File: src/rtl/calc_pkg.sv
// Shared calculator definitions: ALU opcodes (which are also keypad key codes),
// sequencer state encoding and the digit-key code list.
package calc_pkg;

  // Operator key codes; the ALU sequencer consumes these directly as opcodes.
  localparam logic [3:0] OP_PLUS  = 4'b0011;
  localparam logic [3:0] OP_MINUS = 4'b1011;
  localparam logic [3:0] OP_MULT  = 4'b0111;
  localparam logic [3:0] OP_DIV   = 4'b1111;

  // Digit key codes 0..9, chosen so that none collides with an operator code.
  localparam logic [9:0][3:0] KEY_DIGITS = {
    4'b1100, 4'b1010, 4'b1001, 4'b1000, 4'b0110,
    4'b0101, 4'b0100, 4'b0010, 4'b0001, 4'b0000
  };

  typedef enum logic [1:0] {
    SEQ_IDLE = 2'd0,
    SEQ_RUN  = 2'd1,
    SEQ_DONE = 2'd2
  } seq_state_e;

  // True for codes that need the iterative datapath (divide only when b is nonzero).
  function automatic logic is_iter_op(input logic [3:0] op, input logic b_is_zero);
    return (op == OP_MULT) || ((op == OP_DIV) && !b_is_zero);
  endfunction

endpackage

File: src/rtl/alu_op_sequencer_if.sv
// Job request / result bus between the keypad FSM (master) and the ALU
// sequencer (slave). The rem signal exists only with ALU_SEQ_REMAINDER_EN.
interface alu_op_sequencer_if #(
  parameter int unsigned WIDTH = 16
) ();

  logic             start;
  logic [3:0]       op;
  logic [WIDTH-1:0] num_a;
  logic [WIDTH-1:0] num_b;
  logic             busy;
  logic             done;
  logic [WIDTH-1:0] result;
  logic             ovf;
  logic             err;

`ifdef ALU_SEQ_REMAINDER_EN
  logic [WIDTH-1:0] rem;

  modport master (
    output start, op, num_a, num_b,
    input  busy, done, result, ovf, err, rem
  );

  modport slave (
    input  start, op, num_a, num_b,
    output busy, done, result, ovf, err, rem
  );
`else
  modport master (
    output start, op, num_a, num_b,
    input  busy, done, result, ovf, err
  );

  modport slave (
    input  start, op, num_a, num_b,
    output busy, done, result, ovf, err
  );
`endif

endinterface

File: src/rtl/alu_iter_core.sv
// Iterative datapath: shift-add multiply (LSB first) and restoring divide
// (MSB first), one bit per step. hi/lo form a 2*WIDTH accumulator:
//   multiply: hi = running high product, lo = multiplier shifting out / low product
//   divide:   hi = partial remainder,   lo = dividend shifting out / quotient
// The *_nxt outputs are the values the accumulator takes on the next step.
module alu_iter_core #(
  parameter int unsigned WIDTH = 16
) (
  input  logic             clk,
  input  logic             reset,
  input  logic             load,
  input  logic             step,
  input  logic             sel_div,
  input  logic [WIDTH-1:0] a,
  input  logic [WIDTH-1:0] b,
  output logic [WIDTH-1:0] hi_nxt,
  output logic [WIDTH-1:0] lo_nxt
);

  logic [WIDTH-1:0] opnd_q;  // multiplicand or divisor
  logic [WIDTH-1:0] hi_q;
  logic [WIDTH-1:0] lo_q;

  logic [WIDTH:0] mul_sum;
  logic [WIDTH:0] div_shift;
  logic [WIDTH:0] div_diff;

  // One iteration of whichever algorithm is selected.
  always_comb begin
    mul_sum   = {1'b0, hi_q} + (lo_q[0] ? {1'b0, opnd_q} : '0);
    div_shift = {hi_q, lo_q[WIDTH-1]};
    div_diff  = div_shift - {1'b0, opnd_q};
    if (sel_div) begin
      // Negative trial difference means restore: keep the shifted remainder.
      if (div_diff[WIDTH]) begin
        hi_nxt = div_shift[WIDTH-1:0];
        lo_nxt = {lo_q[WIDTH-2:0], 1'b0};
      end else begin
        hi_nxt = div_diff[WIDTH-1:0];
        lo_nxt = {lo_q[WIDTH-2:0], 1'b1};
      end
    end else begin
      // Carry of the partial sum shifts into the top of the product.
      hi_nxt = mul_sum[WIDTH:1];
      lo_nxt = {mul_sum[0], lo_q[WIDTH-1:1]};
    end
  end

  // Accumulator and operand registers.
  always_ff @(posedge clk) begin
    if (reset) begin
      opnd_q <= '0;
      hi_q   <= '0;
      lo_q   <= '0;
    end else if (load) begin
      opnd_q <= sel_div ? b : a;
      hi_q   <= '0;
      lo_q   <= sel_div ? a : b;
    end else if (step) begin
      hi_q <= hi_nxt;
      lo_q <= lo_nxt;
    end
  end

endmodule

File: src/rtl/alu_op_sequencer.sv
// Calculator ALU job sequencer: accepts one job at a time, resolves add/sub
// and the degenerate cases in one cycle, and runs multiply/divide through
// alu_iter_core for WIDTH steps. Optional remainder output: ALU_SEQ_REMAINDER_EN.
module alu_op_sequencer
  import calc_pkg::*;
#(
  parameter int unsigned WIDTH = 16
) (
  input logic               clk,
  input logic               reset,
  alu_op_sequencer_if.slave bus
);

  localparam int unsigned CNT_W = $clog2(WIDTH);
  localparam logic [CNT_W-1:0] LastCnt = CNT_W'(WIDTH - 1);

  seq_state_e       state_q, state_d;
  logic [CNT_W-1:0] cnt_q, cnt_d;
  logic [3:0]       op_q, op_d;
  logic [WIDTH-1:0] result_q, result_d;
  logic             ovf_q, ovf_d;
  logic             err_q, err_d;
`ifdef ALU_SEQ_REMAINDER_EN
  logic [WIDTH-1:0] rem_q, rem_d;
`endif

  logic             core_load;
  logic             core_step;
  logic             core_sel_div;
  logic [WIDTH-1:0] core_hi_nxt;
  logic [WIDTH-1:0] core_lo_nxt;

  logic [WIDTH:0]   add_sum;
  logic [WIDTH-1:0] sub_diff;
  logic             accept;

  assign accept   = (state_q == SEQ_IDLE) && bus.start;
  assign add_sum  = {1'b0, bus.num_a} + {1'b0, bus.num_b};
  assign sub_diff = bus.num_a - bus.num_b;

  // At load time the opcode comes from the bus; afterwards from the latched copy.
  assign core_sel_div = accept ? (bus.op == OP_DIV) : (op_q == OP_DIV);

  alu_iter_core #(
    .WIDTH (WIDTH)
  ) u_core (
    .clk     (clk),
    .reset   (reset),
    .load    (core_load),
    .step    (core_step),
    .sel_div (core_sel_div),
    .a       (bus.num_a),
    .b       (bus.num_b),
    .hi_nxt  (core_hi_nxt),
    .lo_nxt  (core_lo_nxt)
  );

  // Next-state, counter, result and flag updates.
  always_comb begin
    state_d   = state_q;
    cnt_d     = cnt_q;
    op_d      = op_q;
    result_d  = result_q;
    ovf_d     = ovf_q;
    err_d     = err_q;
`ifdef ALU_SEQ_REMAINDER_EN
    rem_d     = rem_q;
`endif
    core_load = 1'b0;
    core_step = 1'b0;

    unique case (state_q)
      SEQ_IDLE: begin
        if (bus.start) begin
          op_d      = bus.op;
          cnt_d     = '0;
          ovf_d     = 1'b0;
          err_d     = 1'b0;
          core_load = 1'b1;
          if (is_iter_op(bus.op, bus.num_b == '0)) begin
            // result is left untouched until the iterative job finishes
            state_d = SEQ_RUN;
          end else begin
            state_d = SEQ_DONE;
`ifdef ALU_SEQ_REMAINDER_EN
            rem_d   = '0;
`endif
            case (bus.op)
              OP_PLUS: begin
                result_d = add_sum[WIDTH-1:0];
                ovf_d    = add_sum[WIDTH];
              end
              OP_MINUS: begin
                result_d = sub_diff;
                ovf_d    = bus.num_a < bus.num_b;
              end
              OP_DIV: begin
                // only reached with a zero divisor
                result_d = '1;
                err_d    = 1'b1;
`ifdef ALU_SEQ_REMAINDER_EN
                rem_d    = bus.num_a;
`endif
              end
              default: begin
                result_d = '0;
                err_d    = 1'b1;
              end
            endcase
          end
        end
      end

      SEQ_RUN: begin
        core_step = 1'b1;
        cnt_d     = cnt_q + CNT_W'(1);
        if (cnt_q == LastCnt) begin
          state_d  = SEQ_DONE;
          cnt_d    = '0;
          result_d = core_lo_nxt;
          if (op_q == OP_DIV) begin
`ifdef ALU_SEQ_REMAINDER_EN
            rem_d = core_hi_nxt;
`endif
          end else begin
            ovf_d = |core_hi_nxt;
`ifdef ALU_SEQ_REMAINDER_EN
            rem_d = '0;
`endif
          end
        end
      end

      SEQ_DONE: begin
        state_d = SEQ_IDLE;
      end

      default: begin
        state_d = SEQ_IDLE;
      end
    endcase
  end

  // State and held-result registers.
  always_ff @(posedge clk) begin
    if (reset) begin
      state_q  <= SEQ_IDLE;
      cnt_q    <= '0;
      op_q     <= '0;
      result_q <= '0;
      ovf_q    <= 1'b0;
      err_q    <= 1'b0;
`ifdef ALU_SEQ_REMAINDER_EN
      rem_q    <= '0;
`endif
    end else begin
      state_q  <= state_d;
      cnt_q    <= cnt_d;
      op_q     <= op_d;
      result_q <= result_d;
      ovf_q    <= ovf_d;
      err_q    <= err_d;
`ifdef ALU_SEQ_REMAINDER_EN
      rem_q    <= rem_d;
`endif
    end
  end

  assign bus.busy   = (state_q != SEQ_IDLE);
  assign bus.done   = (state_q == SEQ_DONE);
  assign bus.result = result_q;
  assign bus.ovf    = ovf_q;
  assign bus.err    = err_q;
`ifdef ALU_SEQ_REMAINDER_EN
  assign bus.rem    = rem_q;
`endif

endmodule

File: src/flat_wrapper.sv
// flat-port wrapper written by rule: the top's interface ports become plain ports
module alu_op_sequencer_flat import calc_pkg::*;
#(
  parameter int unsigned WIDTH = 16
)
  (clk, reset, bus_start, bus_op, bus_num_a, bus_num_b, bus_busy, bus_done, bus_result, bus_ovf, bus_err);
  alu_op_sequencer_if #(.WIDTH(WIDTH)) bus_i ();
  input logic clk;
  input logic reset;
  input wire logic [$bits(bus_i.start)-1:0] bus_start;
  input wire logic [$bits(bus_i.op)-1:0] bus_op;
  input wire logic [$bits(bus_i.num_a)-1:0] bus_num_a;
  input wire logic [$bits(bus_i.num_b)-1:0] bus_num_b;
  output wire logic [$bits(bus_i.busy)-1:0] bus_busy;
  output wire logic [$bits(bus_i.done)-1:0] bus_done;
  output wire logic [$bits(bus_i.result)-1:0] bus_result;
  output wire logic [$bits(bus_i.ovf)-1:0] bus_ovf;
  output wire logic [$bits(bus_i.err)-1:0] bus_err;
  assign bus_i.start = bus_start;
  assign bus_i.op = bus_op;
  assign bus_i.num_a = bus_num_a;
  assign bus_i.num_b = bus_num_b;
  assign bus_busy = bus_i.busy;
  assign bus_done = bus_i.done;
  assign bus_result = bus_i.result;
  assign bus_ovf = bus_i.ovf;
  assign bus_err = bus_i.err;
  alu_op_sequencer #(.WIDTH(WIDTH)) u_core (.clk(clk), .reset(reset), .bus(bus_i));
endmodule
File: config.mk
export PLATFORM = ihp-sg13g2
export DESIGN_NAME = alu_op_sequencer_flat
export DESIGN_NICKNAME = d
export VERILOG_FILES = /design/src/rtl/calc_pkg.sv /design/src/rtl/alu_op_sequencer_if.sv /design/src/rtl/alu_iter_core.sv /design/src/rtl/alu_op_sequencer.sv /design/src/flat_wrapper.sv
export SDC_FILE = /design/constraint.sdc
export NUM_CORES = 1
export LEC_CHECK = 0
export BUFFER_PORTS_ARGS = -buffer_cell sg13g2_buf_2
export CORE_AREA = 24 24 202 205
export DETAILED_ROUTE_END_ITERATION = 10
export DIE_AREA = 0 0 226 229
export GPL_TIMING_DRIVEN = 0
export PLACE_DENSITY_LB_ADDON = 0.15
export SYNTH_ARGS = -nofsm -noshare
export SYNTH_HDL_FRONTEND = slang
export SYNTH_SLANG_ARGS = --single-unit
File: constraint.sdc
create_clock -name clk -period 4 [get_ports clk]
set_clock_uncertainty 0.15 [all_clocks]
set_input_delay 0.8 -clock clk [delete_from_list [all_inputs] [get_ports clk]]
set_output_delay 0.8 -clock clk [all_outputs]
set_load 0.005 [all_outputs]
==> run metrics, run 1 <==
status finished, violations left; failing checks max-fanout violations; Slowest-stage cell, CP nor4_2; hold_buf cts 0; CP Cell Sequence buf_16, buf_1, xnor2_1, buf_8, buf_1, and4_2, a22oi_1, nor4_2, o21ai_1, a21oi_2, or2_1, buf_8, buf_1, buf_8, buf_1, nor2_1, xnor2_1, o21ai_1, nand4_1, nor4_2, o21ai_1; largest net degree at the start of global routing 17; cell count of the worst reg-to-reg path 21; max-slew violation count 0; gpl congestion 0.4979; worst path buffer plus inverter count 8; Place WS 0.1041 ns; Pleak 966.3 nW; Hold Crit Depth 2; area of the core 31550 sq um; WP data arrival 3.77 ns; Post-Place Cells 1470; DR iter-0 viols 669; chip width 226 um; commonest non-fill, non-tap cell in the layout buf_1; Metal2 usage 28.80%; Tot GR Track Use 10.80%; Yosys reg bits 76; pins over their fanout limit 1; share of the synthesized area in the top cell type 24.86%; Rel. slew slack 84.57%; yosys warns 1; pwr/cell area 141.7 nW/um^2; RSZ-0062 raised after global routing no; Tapcells 0; DRT Pass-1 Iters 5; final number of hold-violating endpoints 0; CP max stage delay 0.27 ns; Avg Vias per Cell 6.571; Max VDD drop 12210 uV; clock sink count 76; first-pass GRT wire length 63750 um; WL/cell 28.32 um; Antenna Cells 0; initial antenna violation count 0; syn_area_per_cell 11.73 sq um; Clk pin slew, worst setup/hold paths 0.03 ns; synthesis-to-layout area growth 14.84%; synth unique cells 38; Metal4 routed WL 3455 um; Critical Path Stages 21; fmax 266.9 MHz; Metal3 WL 17630 um; share of cells above drive strength 1 6.506%; period utilisation layout 93.66%; final hold slack 0.1504 ns; post-CTS sizing 0; setup TNS 0 ns; fin util 54.52%; Max Cap Viol 0; Metal4 Resource Use GR 0.3004%; Buffers on Ports 28; Worst Hold Class flop to flop; Nets 1528; final WL 42230 um; non-filler cells, final 1491; overall power 2.438 mW; Crit path max-delay family buffers and inverters; design area 17200 sq um; row count 47; H-tree levels 4; most frequent cells in the layout 183 x buf_1, 171 x nand2_1, 162 x nor2_1, 156 x a21oi_1, 95 x o21ai_1; top cells by area, synth dfrbpq_1 25%, a21oi_1 9.4%, nand2_1 8.3%; total CTS buffers 17; # setup viols final 0; Metal2 Wirelength 21120 um; critical setup path kind flop to flop; Placed Instance Area 16430 sq um; CP Launch Type flop; Critical Path End Type flop; setup bufs post-CTS 0; fin crit period 3.746 ns; CTS tree done; deepest clock path buffer count 2; mapped cell area 14980 sq um; setup ws final 0.2536 ns; vias in the first global route 9175; Worst-Skew Late Latency 0.30 ns; die area 51750 sq um; # DRC 0; via count 9798; cell accounting for the most synthesized area dfrbpq_1; root buf cell buf_8; GRT overflow 0; cells after synthesis 1277; crit path max fanout 8; grt Metal3 use 15.68%; sequential fraction of the synthesis area 24.86%; initial core utilization 47.48%; Least-Margin Pin Slew 0.3869 ns; hpwl dp 34620 um; busiest layer in global routing Metal2; I/O Pins 59; Die Ht 229 um; CP required 4.02 ns; ANT nets after route 0; most frequent CP cell buf_1
[Yosys cell counts (all sizes together)]
library cell / number
nand2: 173
nor2: 162
a21oi: 158
buf: 128
o21ai: 95
dfrbpq: 76
xnor2: 56
nand3: 50
inv: 49
nor3: 47
nand2b: 34
nor2b: 34
a22oi: 32
mux2: 22
nand4: 21
nor4: 21
a221oi: 20
a21o: 15
and2: 15
or2: 15
and3: 14
xor2: 14
nand3b: 10
or3: 7
or4: 6
and4: 2
tiehi: 1
[layout make-up]
type,count,area [sq um]
inverter,49,266.7
multi-input combinational,1023,9805
sequential,76,3723
tie,76,551.6
fill,1913,14350
buffer,128,1178
timing repair buffer,118,907.2
clock buffer,17,749.3
clock inverter,4,21.77
[cells by family (layout without fill, tap and decap cells)]
| group | after synthesis | in the layout | share of synthesized area (%) |
|---|---|---|---|
| AO/OA/AOI/OAI | 320 | 320 | 20.92 |
| XOR/XNOR | 70 | 70 | 6.783 |
| buffers and inverters | 177 | 316 | 9.642 |
| flip-flops | 76 | 76 | 24.86 |
| multiplexers | 22 | 22 | 2.665 |
| other | 1 | 76 | 0.04845 |
| AND/OR/NAND/NOR | 611 | 611 | 35.08 |
[per-layer routing]
layer / part of all wire [%] / vias to the layer above
Metal5: 0.052 / -
Metal4: 8.2 / 2
Metal3: 42 / 474
Metal2: 50 / 4565
Metal1: - / 4757
[registers in the layout, indices dropped and copies added (netlist names)]
name,flops
u_core.bus.err,1
u_core.bus.ovf,1
u_core.bus.result,16
u_core.cnt_q,4
u_core.op_q,4
u_core.state_q,2
u_core.u_core.hi_q,16
u_core.u_core.lo_q,16
u_core.u_core.opnd_q,16
[worst min-delay path, delay by kind of cell (launching register included)]
kind / cells / cell delay, ns
AO/OA/AOI/OAI: 1 / 0.05
AND/OR/NAND/NOR: 1 / 0.03
flip-flops: 1 / 0.18
[power by group]
group          switching (mW)  total, mW  internal (mW)
Sequential             0.0143       1.08           1.07
Clock                   0.274      0.875          0.601
Combinational           0.302      0.479          0.177
[final timing paths]
path / start / to / slack, ns
setup / recovery: u_core.u_core.hi_q[11]$_SDFFE_PP0P_ / u_core.bus.ovf$_SDFFE_PP0P_ / 0.25
hold / removal: u_core.op_q[0]$_SDFFE_PP0P_ / u_core.op_q[0]$_SDFFE_PP0P_ / 0.15
setup reg to reg: u_core.u_core.hi_q[11]$_SDFFE_PP0P_ / u_core.bus.ovf$_SDFFE_PP0P_ / 0.25
hold reg to reg: u_core.op_q[0]$_SDFFE_PP0P_ / u_core.op_q[0]$_SDFFE_PP0P_ / 0.15
(Power assumes the default switching activity.)
==> run 2, diff against run 1 <==
Settings changed: CORE_AREA 24 24 202 205 to 24 24 249 252, DIE_AREA 0 0 226 229 to 0 0 273 276.
==> run 2 against run 1 <==
Net effect:
- the run still ends with max-fanout violations unresolved
- first-iteration DRC count shrank 16%
- non-clock buffer count did not move
- setup slack better by 0.084 ns
- die area increased by 46%
- worst hold slack got worse by 0.0028 ns
- register-to-register slack improved by 0.08 ns
- maximum frequency rose by 2.3%
- combinational power rose by 2%
- via count down 2.9%
- power rose by 1.8%
- cell count unchanged
- global-route usage is 2.6 points lower
- largest cell class unchanged
==> run metrics, run 2 (synthesis gave the netlist of run 1 again) <==
DRT Pass-1 Iters 4 (-1); Fillers 3510 (+83%); fin crit period 3.662 ns (-0.08441 ns); Tot GR Track Use 8.178% (-2.6 points); Critical Path End Type flop; GRT overflow 0 (unchanged); clock sink count 76 (unchanged); Worst Hold Class flop to flop; Avg Vias per Cell 6.383 (-2.9%); pwr/cell area 144.3 nW/um^2 (+1.8%); share of cells above drive strength 1 6.506% (unchanged); CP max stage delay 0.26 ns (about the same); H-tree levels 4 (unchanged); Antenna Cells 0 (unchanged); chip width 273 um (+21%); Least-Margin Pin Slew 0.4390 ns (+0.05216 ns); crit path max fanout 8 (unchanged); CTS tree done; Tapcells 0 (unchanged); failing checks max-fanout violations; WL/cell 31.36 um (+11%); fmax 273.1 MHz (+2.3%); Slowest-stage cell, CP buf_1; # setup viols final 0 (unchanged); period utilisation layout 91.55% (-2.1 points); status finished, violations left; hold_buf cts 0 (unchanged); Die Ht 276 um (+21%); Pleak 2095 nW (+120%); deepest clock path buffer count 2 (unchanged); commonest non-fill, non-tap cell in the layout buf_1; CP Cell Sequence buf_16, buf_1, xnor2_1, buf_8, buf_1, and4_2, a22oi_1, nor4_2, o21ai_1, a21oi_2, or2_1, buf_8, buf_1, buf_8, buf_1, nor2_1, xnor2_1, o21ai_1, nand4_1, nor4_2, o21ai_1; die area 75350 sq um (+46%); first-pass GRT wire length 69770 um (+9.4%); setup bufs post-CTS 0 (unchanged); pins over their fanout limit 1 (unchanged); via count 9517 (-2.9%); setup TNS 0 ns (unchanged); row count 59 (+26%); gpl congestion 0.4669 (-6.2%); ANT nets after route 0 (unchanged); Max VDD drop 11400 uV (-6.6%); max-slew violation count 0 (unchanged); RSZ-0062 raised after global routing no; initial antenna violation count 0 (unchanged); Clk pin slew, worst setup/hold paths 0.03 ns (about the same); CP required 4.03 ns (about the same); post-CTS sizing 0 (unchanged); Nets 1528 (unchanged); CP Launch Type flop; overall power 2.482 mW (+1.8%); Max Cap Viol 0 (unchanged); total CTS buffers 17 (unchanged); I/O Pins 59 (unchanged); synthesis-to-layout area growth 14.84% (unchanged); Rel. slew slack 82.49% (-2.1 points); largest net degree at the start of global routing 17 (unchanged); initial core utilization 29.90% (-18 points); final WL 46750 um (+11%); Buffers on Ports 28 (unchanged); Worst-Skew Late Latency 0.30 ns (about the same); most frequent cells in the layout 183 x buf_1, 171 x nand2_1, 162 x nor2_1, 156 x a21oi_1, 95 x o21ai_1; DR iter-0 viols 564 (-16%); final number of hold-violating endpoints 0 (unchanged); WP data arrival 3.69 ns (-0.08 ns); # DRC 0 (unchanged); root buf cell buf_8; hpwl dp 38410 um (+11%); area of the core 50100 sq um (+59%); most frequent CP cell buf_1; fin util 34.34% (-20 points); vias in the first global route 9540 (+4.0%); critical setup path kind flop to flop
## run 2: cell counts in the layout (fill, tap and decap cells not counted)
Identical to the previous run, type by type.
## run 2: layout make-up
type                            count  area [sq um]  area share (%)
Buffer                            128          1178           6.845
Clock buffer                       17         749.3           4.356
Clock inverter                      4         21.77          0.1266
Inverter                           49         266.7           1.550
Multi-Input combinational cell   1023          9805           57.00
Sequential cell                    76          3723           21.64
Tie cell                           76         551.6           3.206
Timing Repair Buffer              118         907.2           5.274
## run 2: critical path, delay by kind of cell, from the launching register on
| family | cells | cell delay, ns |
|---|---|---|
| xor gates and xnor gates | 2 | 0.26 |
| buffers and inverters | 8 | 1.19 |
| DFF | 1 | 0.21 |
| AOI/OAI and AO/OA | 5 | 0.68 |
| and+or+nand+nor | 6 | 1.06 |
## run 2: metal layers
layer | vias up | track usage, % | wire length [um]
Metal1 | 4750 | - | -
Metal2 | 4488 | 19.01 | 22840
Metal3 | 279 | 14.10 | 22030
Metal4 | 0 | 0.02261 | 1878
Metal5 | - | 0 | 0
## run 2: final timing paths
kind,from,endpoint,slack (ns),cells past startpoint
worst min-delay path,u_core.bus.result[13]$_SDFFE_PP0P_,u_core.bus.result[13]$_SDFFE_PP0P_,0.15,2
worst max-delay path,u_core.u_core.hi_q[11]$_SDFFE_PP0P_,u_core.bus.ovf$_SDFFE_PP0P_,0.34,21
worst min register to register,u_core.bus.result[13]$_SDFFE_PP0P_,u_core.bus.result[13]$_SDFFE_PP0P_,0.15,2
worst max register to register,u_core.u_core.hi_q[11]$_SDFFE_PP0P_,u_core.bus.ovf$_SDFFE_PP0P_,0.34,21
## run 2: metrics by stage
step | cells | cell area, sq um | worst slack, ns | hold slack (ns)
after global placement | 1380 | 15780 | 0.3531 | 0.1402
final | 1491 | 17200 | 0.3380 | 0.1476
after floorplan | 1352 | 15520 | 1.373 | 0.1277
after global routing | 1491 | 17200 | 0.1983 | 0.1714
after CTS | 1491 | 17200 | 0.4116 | 0.1532
after detailed placement | 1470 | 16430 | 0.1932 | 0.1452
## run 2: report_power, final
group / internal [mW] / switching, mW / total (mW)
sequential: 1.07 / 0.0147 / 1.08
clock: 0.602 / 0.307 / 0.910
combinational: 0.177 / 0.311 / 0.488
